==> src/rtl/scan_pkg.sv <==
// rtl/scan_pkg.sv - shared state encoding and counter sizing for the scan chain sequencer
package scan_pkg;

  typedef enum logic [2:0] {
    S_IDLE    = 3'd0,
    S_LOAD    = 3'd1,
    S_CAPTURE = 3'd2,
    S_UNLOAD  = 3'd3,
    S_DONE    = 3'd4
  } state_t;

  function automatic int cnt_w(input int a, input int b);
    int m;
    m = (a > b) ? a : b;
    return (m <= 2) ? 1 : $clog2(m);
  endfunction

endpackage

==> src/rtl/scan_cnt.sv <==
// rtl/scan_cnt.sv - loadable down counter with terminal-count flag, reused per scan phase
module scan_cnt #(
  parameter int W = 2
) (
  input  logic         clk,
  input  logic         rst_n,
  input  logic         i_load,
  input  logic [W-1:0] i_load_val,
  input  logic         i_dec,
  output logic [W-1:0] o_cnt,
  output logic         o_tc
);

  logic [W-1:0] r_cnt;

  // Saturates at zero so a phase can never wrap its own count.
  always_ff @(posedge clk or negedge rst_n) begin
    if (!rst_n) begin
      r_cnt <= '0;
    end else if (i_load) begin
      r_cnt <= i_load_val;
    end else if (i_dec && (r_cnt != '0)) begin
      r_cnt <= r_cnt - 1'b1;
    end
  end

  assign o_cnt = r_cnt;
  assign o_tc  = (r_cnt == '0);

endmodule

==> src/rtl/scan_chain_ctrl.sv <==
// rtl/scan_chain_ctrl.sv - load/capture/unload sequencer for one scan chain
module scan_chain_ctrl
  import scan_pkg::*;
#(
  parameter int   CHAIN_LEN  = 4,
  parameter int   CAP_CYCLES = 1,
  parameter logic FILL_BIT   = 1'b0
) (
  input  logic                 clk,
  input  logic                 r,
  input  logic                 start,
  input  logic [CHAIN_LEN-1:0] pattern_in,
  input  logic                 scan_out,
  output logic                 scan_en,
  output logic                 scan_in,
  output logic                 busy,
  output logic                 done,
  output logic [CHAIN_LEN-1:0] result
);

  localparam int               CNT_W      = cnt_w(CHAIN_LEN, CAP_CYCLES);
  localparam logic [CNT_W-1:0] SHIFT_LAST = CNT_W'(CHAIN_LEN - 1);
  localparam logic [CNT_W-1:0] CAP_LAST   = CNT_W'(CAP_CYCLES - 1);

  state_t               r_state, w_nxt_state;
  logic [CHAIN_LEN-1:0] r_pat, r_result;
  logic                 r_scan_en, r_scan_in, r_busy, r_done;
  logic                 w_se, w_si, w_busy, w_done;
  logic                 w_load, w_dec, w_pat_load, w_tc;
  logic [CNT_W-1:0]     w_load_val, w_cnt, w_cnt_m1;

  scan_cnt #(.W(CNT_W)) u_cnt (
    .clk        (clk),
    .rst_n      (r),
    .i_load     (w_load),
    .i_load_val (w_load_val),
    .i_dec      (w_dec),
    .o_cnt      (w_cnt),
    .o_tc       (w_tc)
  );

  // The counter runs down, so it doubles as the MSB-first pattern index.
  assign w_cnt_m1 = w_cnt - 1'b1;

  // Outputs are decoded for the coming cycle and then registered.
  always_comb begin
    w_nxt_state = r_state;
    w_se        = 1'b0;
    w_si        = 1'b0;
    w_busy      = 1'b0;
    w_done      = 1'b0;
    w_load      = 1'b0;
    w_load_val  = '0;
    w_dec       = 1'b0;
    w_pat_load  = 1'b0;
    case (r_state)
      S_IDLE: begin
        if (start) begin
          w_nxt_state = S_LOAD;
          w_pat_load  = 1'b1;
          w_load      = 1'b1;
          w_load_val  = SHIFT_LAST;
          w_se        = 1'b1;
          w_si        = pattern_in[CHAIN_LEN-1];
          w_busy      = 1'b1;
        end
      end
      S_LOAD: begin
        w_busy = 1'b1;
        if (w_tc) begin
          w_nxt_state = S_CAPTURE;
          w_load      = 1'b1;
          w_load_val  = CAP_LAST;
        end else begin
          w_dec = 1'b1;
          w_se  = 1'b1;
          w_si  = r_pat[w_cnt_m1];
        end
      end
      S_CAPTURE: begin
        w_busy = 1'b1;
        if (w_tc) begin
          w_nxt_state = S_UNLOAD;
          w_load      = 1'b1;
          w_load_val  = SHIFT_LAST;
          w_se        = 1'b1;
          w_si        = FILL_BIT;
        end else begin
          w_dec = 1'b1;
        end
      end
      S_UNLOAD: begin
        if (w_tc) begin
          w_nxt_state = S_DONE;
          w_done      = 1'b1;
        end else begin
          w_dec  = 1'b1;
          w_se   = 1'b1;
          w_si   = FILL_BIT;
          w_busy = 1'b1;
        end
      end
      default: w_nxt_state = S_IDLE;
    endcase
  end

  always_ff @(posedge clk or negedge r) begin
    if (!r) begin
      r_state   <= S_IDLE;
      r_scan_en <= 1'b0;
      r_scan_in <= 1'b0;
      r_busy    <= 1'b0;
      r_done    <= 1'b0;
      r_pat     <= '0;
      r_result  <= '0;
    end else begin
      r_state   <= w_nxt_state;
      r_scan_en <= w_se;
      r_scan_in <= w_si;
      r_busy    <= w_busy;
      r_done    <= w_done;
      if (w_pat_load) r_pat <= pattern_in;
      if (r_state == S_UNLOAD) r_result <= {r_result[CHAIN_LEN-2:0], scan_out};
    end
  end

  assign scan_en = r_scan_en;
  assign scan_in = r_scan_in;
  assign busy    = r_busy;
  assign done    = r_done;
  assign result  = r_result;

endmodule

==> config.mk <==
export PLATFORM = asap7
export DESIGN_NAME = scan_chain_ctrl
export DESIGN_NICKNAME = d
export VERILOG_FILES = /design/src/rtl/scan_pkg.sv /design/src/rtl/scan_cnt.sv /design/src/rtl/scan_chain_ctrl.sv
export SDC_FILE = /design/constraint.sdc
export NUM_CORES = 1
export LEC_CHECK = 0
export ABC_CLOCK_PERIOD_IN_PS = 310
export BUFFER_PORTS_ARGS = -buffer_cell BUFx4_ASAP7_75t_R
export CAP_MARGIN = 40
export CORE_UTILIZATION = 30
export CORNER = BC
export CTS_CLUSTER_DIAMETER = 15
export DETAILED_ROUTE_END_ITERATION = 10
export PLACE_DENSITY = 0.46
export SLEW_MARGIN = 20
export SYNTH_ARGS = -nofsm -noshare
export SYNTH_HDL_FRONTEND = slang
export SYNTH_SLANG_ARGS = --single-unit
==> constraint.sdc <==
# times in ps, capacitances in fF
create_clock -name clk -period 310 [get_ports clk]
set_clock_uncertainty 20 [all_clocks]
set_input_delay 46.5 -clock clk [delete_from_list [all_inputs] [get_ports clk]]
set_output_delay 46.5 -clock clk [all_outputs]
set_load 5 [all_outputs]
======== Word level (Yosys, flattened, before mapping) ========
Cells that the tools add are included.
Widths: inputs -> output; s select.
word-level totals
  register bits after elaboration ......... 17
  bits in latches ......................... 0
  RAM bits ................................ 0
  ROM bits ................................ 0
  output and inout port bits .............. 8
  memories ................................ 0
operators by class
  add/subtract/negate cells ............... 1
  $mul .................................... 0
  div/mod/pow operators ................... 0
  $lt $le $gt $ge ......................... 1
  eq/ne operators ......................... 7
  shift operators ......................... 0
  muxes and demuxes ....................... 24
  bitwise operators ....................... 0
  reduce and logical (&&, ||, !) cells .... 9
operators by type and width
  cell                 count
  $mux 3               4
  $pmux 3 s4           1
  $mux 1               9
  $mux 2               4
  $eq 3x2->1 const B   2
  $ne 2x1->1 const B   3
  $pmux 1 s3           2
  $pmux 1 s2           2
  $pmux 2 s2           1
  $reduce_and 4->1     1
  $reduce_bool 2->1    2
  $reduce_or 2->1      2
  $eq 3x1->1 const B   1
  $logic_not 3->1      1
  $lt 2x3->1 const B   1
  $reduce_or 3->1      1
  $bmux 1 s2           1
  $logic_not 2->1      1
  $ne 2x2->1 const B   1
  $sub 2x1->2 const B  1
  $logic_and 1x1->1    1

======== Longest topological paths before layout ========
Gate-level depths: netlist of run 1.
  depth in word-level cells ............... 6
  mapped depth ............................ 6
  depth with buffers taken out ............ 4

======== By module ========
From an unflattened synthesis of run 1, not the netlist that was laid out.
unflattened totals
  cell total of the unflattened synthesis .. 87
  area, all modules ....................... 12.495 µm²
by module, submodules not included
  module           instances  cells an instance  area an instance (µm²)  sequential area each (µm²)
  scan_chain_ctrl  1          74                 10.848                  5.686
  scan_cnt         1          13                 1.648                   0.758

======== Worst setup path before layout of run 1 ========
Ideal clock, no wire load.
  path kind ............................... reg2reg
  start ................................... register r_state[0]
  end ..................................... register r_result[0], in the netlist result[0]
  arrival ................................. 122.6 ps
  data required time ...................... 275.3 ps
  slack ................................... 152.7 ps
  cell stages (with the launch flop) ...... 7
  buffers on the path ..................... 2
  clock period less this slack ............ 157.3 ps
  cell sequence ........................... DFFASRHQNx1 BUFx6f INVx4 AND3x1 BUFx6f AND2x4 AO21x2
between the ends
  longest elaborated chain between the ends .. 1
RTL lines
  what                    RTL line                RTL
  start, declared         scan_chain_ctrl.sv:25   state_t r_state, w_nxt_state;
  start signal, assigned  scan_chain_ctrl.sv:117  r_state <= w_nxt_state;
  $eq 3x2->1              scan_chain_ctrl.sv:123  if (r_state == S_UNLOAD) r_result <= {r_result[CHAIN_LEN-2:0], scan_out};
  end signal, assigned    scan_chain_ctrl.sv:123
  end, declared           scan_chain_ctrl.sv:26   logic [CHAIN_LEN-1:0] r_pat, r_result;
Every way passes these cells.
A chain may end at the register's enable or synchronous reset.

======== Final worst setup path of run 1 ========
  start ................................... register r_state[1]
  end ..................................... register r_result[0], in the netlist result[0]
The elaborated chain is that of the path after synthesis.

==> results.txt, run 1 <==
vias in the first global route: 723
flops & latches, synth: 16
Hold Path Class: input port to asynchronous set/reset pin
root buffer cell: BUFx2
Placer Congestion: 0.4603
DIE WIDTH: 8.328 µm
crit path max fanout: 10
final worst path period share: 0.5936
sequential area share after synthesis: 0.5049
RSZ-0062 raised after global routing: no
Clock Latency Late Sink: 32 ps
row cnt: 23
Initial Util: 0.3089
Fillers: 209
final setup vio count: 0
PD cells: 31340 nW/µm²
TritonCTS clock tree: built
status: completed
library cells used by synthesis: 22
Max Cap Viol: 0
Final Hold Fails: 0
reg2reg setup slack: 126 ps
setup TNS: 0 ps
YS warnings: 1
critical path data arrival time: 186 ps
WP data required: 312 ps
synthesized area: 12.01 µm²
Die Y: 8.328 µm
first-pass GRT wire length: 315 µm
Worst-path clk slew: 21 ps
Min Clock Period, post-route: 184.0 ps
crit path kind: flip-flop to flip-flop
First-pass DRT Iterations: 3
area grow syn2layout: 25.97%
Synth Instances: 78
core area: 38.90 µm²
port bufs: 15
CP Capture Type: flip-flop
die area: 69.36 µm²
DR vias/cell: 4.771
Max Freq: 5434 MHz
Worst-Margin Slew: 67.27 ps
Clock Sinks: 16
Avg Cell Area, Syn: 0.1540 µm²
H-tree levels: 1
nets: 116
Slew headroom: 0.7898
routed vias: 730
maximum VDD drop: 0.005110 V
Num CTS Buffers: 3
final std cells w/o fill: 153
GRT Util Overall: 0.03668
commonest non-fill, non-tap cells in the layout: DFFASRHQNx1, TIEHIx1, BUFx4
Ports: 16
ratio of cells with drive above 1 in the final layout: 0.3458
GRT overflow: 0
final wirelength: 182 µm
WL per Instance: 1.190 µm
P_leak: 6.451 nW
Max Buffers Root-to-Sink: 2
initial DRC count: 37
# diodes: 0
largest net degree at the start of global routing: 17
placed instance count: 148
Routed Antenna Nets: 0
post-DP HPWL: 138.4 µm
Startpoint Class: flip-flop
fin. max-slew vios: 0
post-CTS sizing: 0
Residual DRC: 0
number of post-CTS setup repair buffers: 0
[path summary, 6_finish.rpt]
kind | start | end | cells past startpoint
min reg2reg | result[2] | result[3] | 2
max reg2reg | r_state[1] | result[0] | 4
min in group clk | pattern_in[3] | scan_in | 2
max | r_state[1] | result[0] | 4
max in group asynchronous | r | u_cnt.o_cnt[1] | 2
min | r | result[1] | 2
[per-stage QoR]
| step | worst slack [ps] | cell area [µm²] | power, mW | util | hold slack, ps |
|---|---|---|---|---|---|
| after floorplan | 152.7 | 12.67 | 0.4094 | - | 9.597 |
| after global placement | 129.2 | 14.67 | 0.4271 | 0.3771 | 28.64 |
| after detailed placement | 128.0 | 14.67 | 0.4267 | 0.3771 | 28.44 |
| after CTS | 126.2 | 15.13 | 0.4797 | 0.3891 | 5.955 |
| after global routing | 120.2 | 15.13 | 0.4943 | 0.3891 | 5.000 |
| final | 126.0 | 15.13 | 0.4743 | 0.3891 | 6.351 |
[what timing repair did]
| action | CTS | global route |
|---|---|---|
| endpoints found under the setup margin | 0 | 0 |
| hold buffers | 1 | 0 |
| endpoints found under the hold margin | 16 | 0 |
[cells in the mapped netlist]
cell         count  area share
NOR2x2           1       0.012
INVx1           12       0.044
OR3x1            2       0.015
AO22x1           1       0.011
AO21x2           5       0.042
AO32x2           1       0.011
INVx4            1      0.0073
AOI22x1          1       0.012
NAND2x1          4       0.029
AOI211x1         1       0.015
OA21x2           7       0.059
NOR2x1           5       0.036
OAI21x1          3       0.029
AO21x1           4       0.029
AND3x1           2       0.015
AND2x4           1       0.012
DFFASRHQNx1     16        0.50
AND4x1           1      0.0085
AOI21x1          2       0.019
NAND2x2          1       0.012
BUFx6f           6       0.073
TIEHIx1          1      0.0036
[routing by layer]
metal	wire length, µm	global-route usage
M7	0	0
M6	0	0
M5	11	0.02097
M4	10	0.01089
M3	84	0.06840
M2	76	0.08090
[area by class of cell]
class | instances | area (µm²) | area share
sequential | 16 | 6.065 | 0.4008
timing repair buffer | 16 | 1.604 | 0.1060
tap | 46 | 1.341 | 0.08863
multi-input combinational | 42 | 4.418 | 0.2919
tie | 16 | 0.6998 | 0.04624
inverter | 13 | 0.6124 | 0.04046
clock buffer | 4 | 0.3937 | 0.02601
[where the power goes]
group / internal (mW) / leakage, nW / switching [mW]
clock network: 0.0276 / 0.283 / 0.0253
registers: 0.133 / 1.85 / 0.0505
logic: 0.122 / 4.31 / 0.116
total: 0.283 / 6.45 / 0.191
[worst max-delay path, stage by stage, from the launching register on]
cell	delay (ps)
DFFASRHQNx1	70
INVx1	13
AND3x1	37
AND2x4	20
AO21x2	11
[logic make-up after synthesis]
logic type | after synthesis | share of synthesized area
AOI/OAI and AO/OA | 25 | 0.2282
buffers and inverters | 19 | 0.1238
DFF | 16 | 0.5049
other | 1 | 0.003641
and+or+nand+nor | 17 | 0.1396
[sequential cells by signal, summed over array words and instances (netlist names)]
register and count:
result 4, r_pat 3, r_state 3, u_cnt.o_cnt 2, busy 1, done 1, scan_en 1, scan_in 1
No activity file was read; power rests on OpenSTA's default activity.
==> inputs of run 2 (changes only) <==
- ABC_CLOCK_PERIOD_IN_PS: 310 -> 170
- clock period: 310 -> 170 ps (I/O delays scaled with it)
==> run 2 against run 1 <==
Global-route usage about the same. Clock power up 26%. Total power up 86%. Sequential share of layout area down 2.2 points. Critical path type is now flip-flop to output pin. Largest power group unchanged.
==> results.txt, run 2 (synthesized netlist as in run 1, its figures left out) <==
Initial Util: 0.3089
setup TNS: 0 ps
Num CTS Buffers: 3
critical path data arrival time: 113 ps
area grow syn2layout: 33.25%
CP Capture Type: output pin
M2 WL: 77 µm
GRT M2 Usage: 0.07595
GR peak layer: M2
final std cells w/o fill: 165
Startpoint Class: flip-flop
Max stage delay cell, worst path: DFFASRHQNx1
GRT overflow: 0
Clock Sinks: 16
routed vias: 790
PD cells: 55070 nW/µm²
post-DP HPWL: 148.5 µm
Placer Congestion: 0.4583
First-pass DRT Iterations: 2
Ports: 16
Worst-Margin Slew: 51.96 ps
M4 wire length: 8 µm
Max Freq: 6297 MHz
Worst-path clk slew: 20 ps
Final Hold Fails: 0
Largest register FFs: 4
final worst path period share: 0.9341
Clock Latency Late Sink: 31 ps
WP data required: 125 ps
Max Cap Viol: 0
RSZ-0062 raised after global routing: no
nets: 129
buffers and inverters on the worst path: 2
vias in the first global route: 763
row cnt: 23
initial DRC count: 1
max incr delay on CP: 47 ps
crit path max fanout: 2
Top Family by Delay on Critical Path: flip-flops
GR M3 Demand/Resource: 0.06981
Tot Pwr: 0.8816 mW
P_leak: 7.113 nW
port bufs: 15
cell-by-cell trace of the critical path: INVx1 -> BUFx4
GRT Util Overall: 0.03690
M3 routed WL: 91 µm
DP Area: 15.28 µm²
Die Y: 8.328 µm
final setup vio count: 0
crit path kind: flip-flop to output pin
Hold Path Class: input port to flip-flop
first-pass GRT wire length: 313 µm
# diodes: 0
final wirelength: 190 µm
Min Hold Slack: 2.271 ps
DR vias/cell: 4.788
Slew headroom: 0.8376
status: completed
post-CTS sizing: 0
GRT M4 Usage: 0.01028
post-route cell area: 16.01 µm²
die area: 69.36 µm²
DIE WIDTH: 8.328 µm
commonest non-fill, non-tap cells in the layout: DFFASRHQNx1, TIEHIx1, BUFx4
maximum VDD drop: 0.008736 V
fin. max-slew vios: 0
core area: 38.90 µm²
root buffer cell: BUFx2
Max Buffers Root-to-Sink: 2
H-tree levels: 1
WL per Instance: 1.152 µm
Min Clock Period, post-route: 158.8 ps
TritonCTS clock tree: built
largest net degree at the start of global routing: 17
Residual DRC: 0
ratio of cells with drive above 1 in the final layout: 0.4118
placed instance count: 155
Routed Antenna Nets: 0
[run 2: layout make-up]
cell class                 count  area, µm²
clock buffer                   3     0.2187
fill                         220      22.89
inverter                      13     0.6124
multi-input combinational     42      4.418
sequential                    16      6.065
tap                           46      1.341
tie                           16     0.6998
timing repair buffer          29      2.654
[run 2: what timing repair did]
| action | CTS | global route |
|---|---|---|
| endpoints found under the hold margin | 22 | 0 |
| setup buffers | 0 | 0 |
| endpoints found under the setup margin | 0 | 0 |
| hold buffers | 7 | 0 |
[run 2: where the power goes]
group,internal (mW),total [mW],leakage [nW],switching (mW)
combinational,0.258,0.514,5.13,0.256
sequential,0.243,0.301,1.85,0.0573
clock,0.0241,0.0667,0.130,0.0426
total,0.526,0.882,7.11,0.356
[run 2: through the flow]
| step | utilization | setup WS [ps] |
|---|---|---|
| after CTS | 0.4115 | 9.369 |
| after detailed placement | 0.3928 | 12.23 |
| after floorplan | - | 12.73 |
| after global placement | 0.3928 | 13.52 |
| final | 0.4115 | 11.21 |
| after global routing | 0.4115 | 4.919 |
[run 2: worst min-delay path: stages]
cell    delay [ps]
BUFx4           16
AND2x4          13
AO21x2          13
[run 2: worst paths after layout]
check                                     from             end  slack [ps]  cells past startpoint
max in group asynchronous                    r      r_state[0]         113                      3
min in group asynchronous                    r        r_pat[0]           5                      3
worst max-delay path                 result[1]       result[1]          11                      2
worst max register to register  u_cnt.o_cnt[1]  u_cnt.o_cnt[1]          11                      4
worst min-delay path                  scan_out       result[0]           2                      3
worst min register to register       result[0]       result[1]          28                      2
[run 2: per-layer routing]
metal  vias up  share of wire
M1         316              -
M2         435           0.41
M3          25           0.48
M4          14          0.042
M5           0          0.063
M6           0              0
M7           -              0
==> inputs of run 3 (changes only) <==
- ABC_AREA: default -> 1
==> run 3 against run 2 <==
The flow now finishes with violations (negative setup slack). Sequential share of layout area fell by 5.2 points. First-iteration DRC count rose to 14 times the previous value. Critical path depth rose by 3. Synthesized cell count rose by 7.7%. Critical endpoint is now u_cnt.o_cnt[0]. Largest cell class unchanged.
==> results.txt, run 3 <==
Final Hold Fails: 0
Max Used Layer: M5
critical path data arrival time: 176 ps
most common cell in the synthesized netlist: INVx1
status: complete, but fails checks
die area: 69.86 µm²
YS warnings: 1
FF-to-FF path depth: 5
final std cells w/o fill: 189
Initial Util: 0.3092
Ports: 16
XOR/XNOR Fraction of Synth Area: 0
root buffer cell: BUFx2
fraction of registers with async set/reset: 1.000
First-pass DRT Iterations: 2
largest net degree at the start of global routing: 17
max incr delay on CP: 58 ps
Die Y: 8.358 µm
Max Cap Viol: 0
PD cells: 54470 nW/µm²
post-synth top area cell: DFFASRHQNx1
setup TNS: -18.12 ps
Avg Cell Area, Syn: 0.1444 µm²
cell-by-cell trace of the critical path: NAND2x2 -> NOR2x2 -> OAI21x1 -> AOI21x1 -> OAI21x1
maximum VDD drop: 0.01089 V
Simple-Gate Fraction of Synth Area: 0.2548
RSZ-0062 raised after global routing: yes
final worst path period share: 1.038
commonest non-fill, non-tap cell in the layout: INVx1
top cells by count, synth: INVx1, DFFASRHQNx1, NOR2x1
Tot Pwr: 1.010 mW
core area: 39.23 µm²
Num CTS Buffers: 3
library cells used by synthesis: 17
main combinational cell family by area after synthesis: simple AND/OR/NAND/NOR gates
flops & latches, synth: 16
GRT overflow: 0
WP data required: 170 ps
Min Hold Slack: 3.919 ps
area grow syn2layout: 52.88%
nets: 152
Crit path top cell by count: OAI21x1
top cell type's share of synthesized area: 0.5000
TritonCTS clock tree: built
Largest register FFs: 4
vias in the first global route: 878
placed instance count: 172
Clock Sinks: 16
GRT Util Overall: 0.04207
commonest non-fill, non-tap cells in the layout: INVx1, DFFASRHQNx1, TIEHIx1
failing checks: negative setup slack
Routed Antenna Nets: 0
M3 routed WL: 102 µm
Slew headroom: 0.8344
Adder-Cell Fraction of Synth Area: 0
first-pass GRT wire length: 363 µm
Compound-Gate Fraction of Synth Area: 0.1683
synthesized area: 12.13 µm²
fin. max-slew vios: 0
worst setup margin: -6.526 ps
Clock Latency Late Sink: 32 ps
Max Buffers Root-to-Sink: 2
Max stage delay cell, worst path: DFFASRHQNx1
Worst-path clk slew: 21 ps
final setup vio count: 8
Startpoint Class: flip-flop
initial DRC count: 14
Max Freq: 5665 MHz
Synth area leaders: DFFASRHQNx1, NOR2x1, INVx1, AO21x1, NAND2x1
crit path max fanout: 6
crit path kind: flip-flop to flip-flop
Placer Congestion: 0.4624
H-tree levels: 1
post-DP HPWL: 159.5 µm
row cnt: 23
Min Clock Period, post-route: 176.5 ps
# diodes: 0
routed vias: 847
Final Util: 0.4727
Synth Instances: 84
DR vias/cell: 4.481
Fillers: 224
ratio of cells with drive above 1 in the final layout: 0.4196
Residual DRC: 0
P_leak: 9.109 nW
Hold Path Class: input port to asynchronous set/reset pin
Main synth FF type: DFFASRHQNx1
port bufs: 15
WL per Instance: 1.069 µm
DIE WIDTH: 8.358 µm
CP Capture Type: flip-flop
Worst-Margin Slew: 52.99 ps
final wirelength: 202 µm
sequential area share after synthesis: 0.5000
M2 WL: 77 µm
M4 wire length: 11 µm
run 3: changes by cell type in the layout (fill, tap and decap cells not counted), moves of 3 or more:
cell,change
NOR2x2,+4
OA21x2,-7
NOR2x1,+4
BUFx2,+5
AO21x2,-5
INVx1,+6
NAND2x2,+3
AO21x1,+5
BUFx3,+4
run 3: metrics by stage:
step	worst slack [ps]	instance area [µm²]
global placement	-4.301	16.83
detailed placement	-6.739	16.83
global route	-11.81	18.55
floorplan	-5.402	12.79
finish	-6.526	18.55
CTS	-8.677	18.37
run 3: final timing paths:
| kind | start | to | slack (ps) |
|---|---|---|---|
| worst max-delay path | r_state[2] | u_cnt.o_cnt[0] | -7 |
| worst min-delay path | r | r_state[0] | 4 |
| worst max register to register | r_state[2] | u_cnt.o_cnt[0] | -7 |
| worst min register to register | result[1] | result[1] | 33 |
| max in group asynchronous | r | result[0] | 114 |
| min in group clk | start | scan_in | 9 |
run 3: metal layers:
layer / GRT usage / up-vias
M5: 0.01842 / 0
M3: 0.08673 / 22
M4: 0.01875 / 11
M2: 0.08260 / 458
M7: 0 / -
M1: - / 356
M6: 0 / 0
run 3: logic make-up after synthesis:
kind of cell | count (synthesis)
AOI/OAI and AO/OA | 19
buffers and inverters | 20
DFF | 16
other | 1
and+or+nand+nor | 28
run 3: power by group:
part | total, mW | internal (mW) | switching [mW]
registers | 0.282 | 0.228 | 0.0540
clock network | 0.0966 | 0.0503 | 0.0463
logic | 0.632 | 0.288 | 0.344
total | 1.01 | 0.566 | 0.444
run 3: worst max-delay path, delay by kind of cell (launching register included):
family,cells,cell delay [ps]
compound gates,3,48
flops,1,58
simple gates,2,35
run 3: final cells by class:
| cell class | count | area, µm² | area share |
|---|---|---|---|
| multi-input combinational | 47 | 5.482 | 0.2956 |
| tap | 46 | 1.341 | 0.07233 |
| inverter | 20 | 0.9040 | 0.04874 |
| timing repair buffer | 40 | 3.660 | 0.1973 |
| tie | 16 | 0.6998 | 0.03774 |
| sequential | 16 | 6.065 | 0.3270 |
| clock buffer | 4 | 0.3937 | 0.02123 |
run 3: what timing repair did:
action	CTS	global route
setup buffers	1	0
resized for setup	4	3
hold buffers	12	0
pin swaps	3	3
endpoints found under the hold margin	21	0
endpoints found under the setup margin	7	11
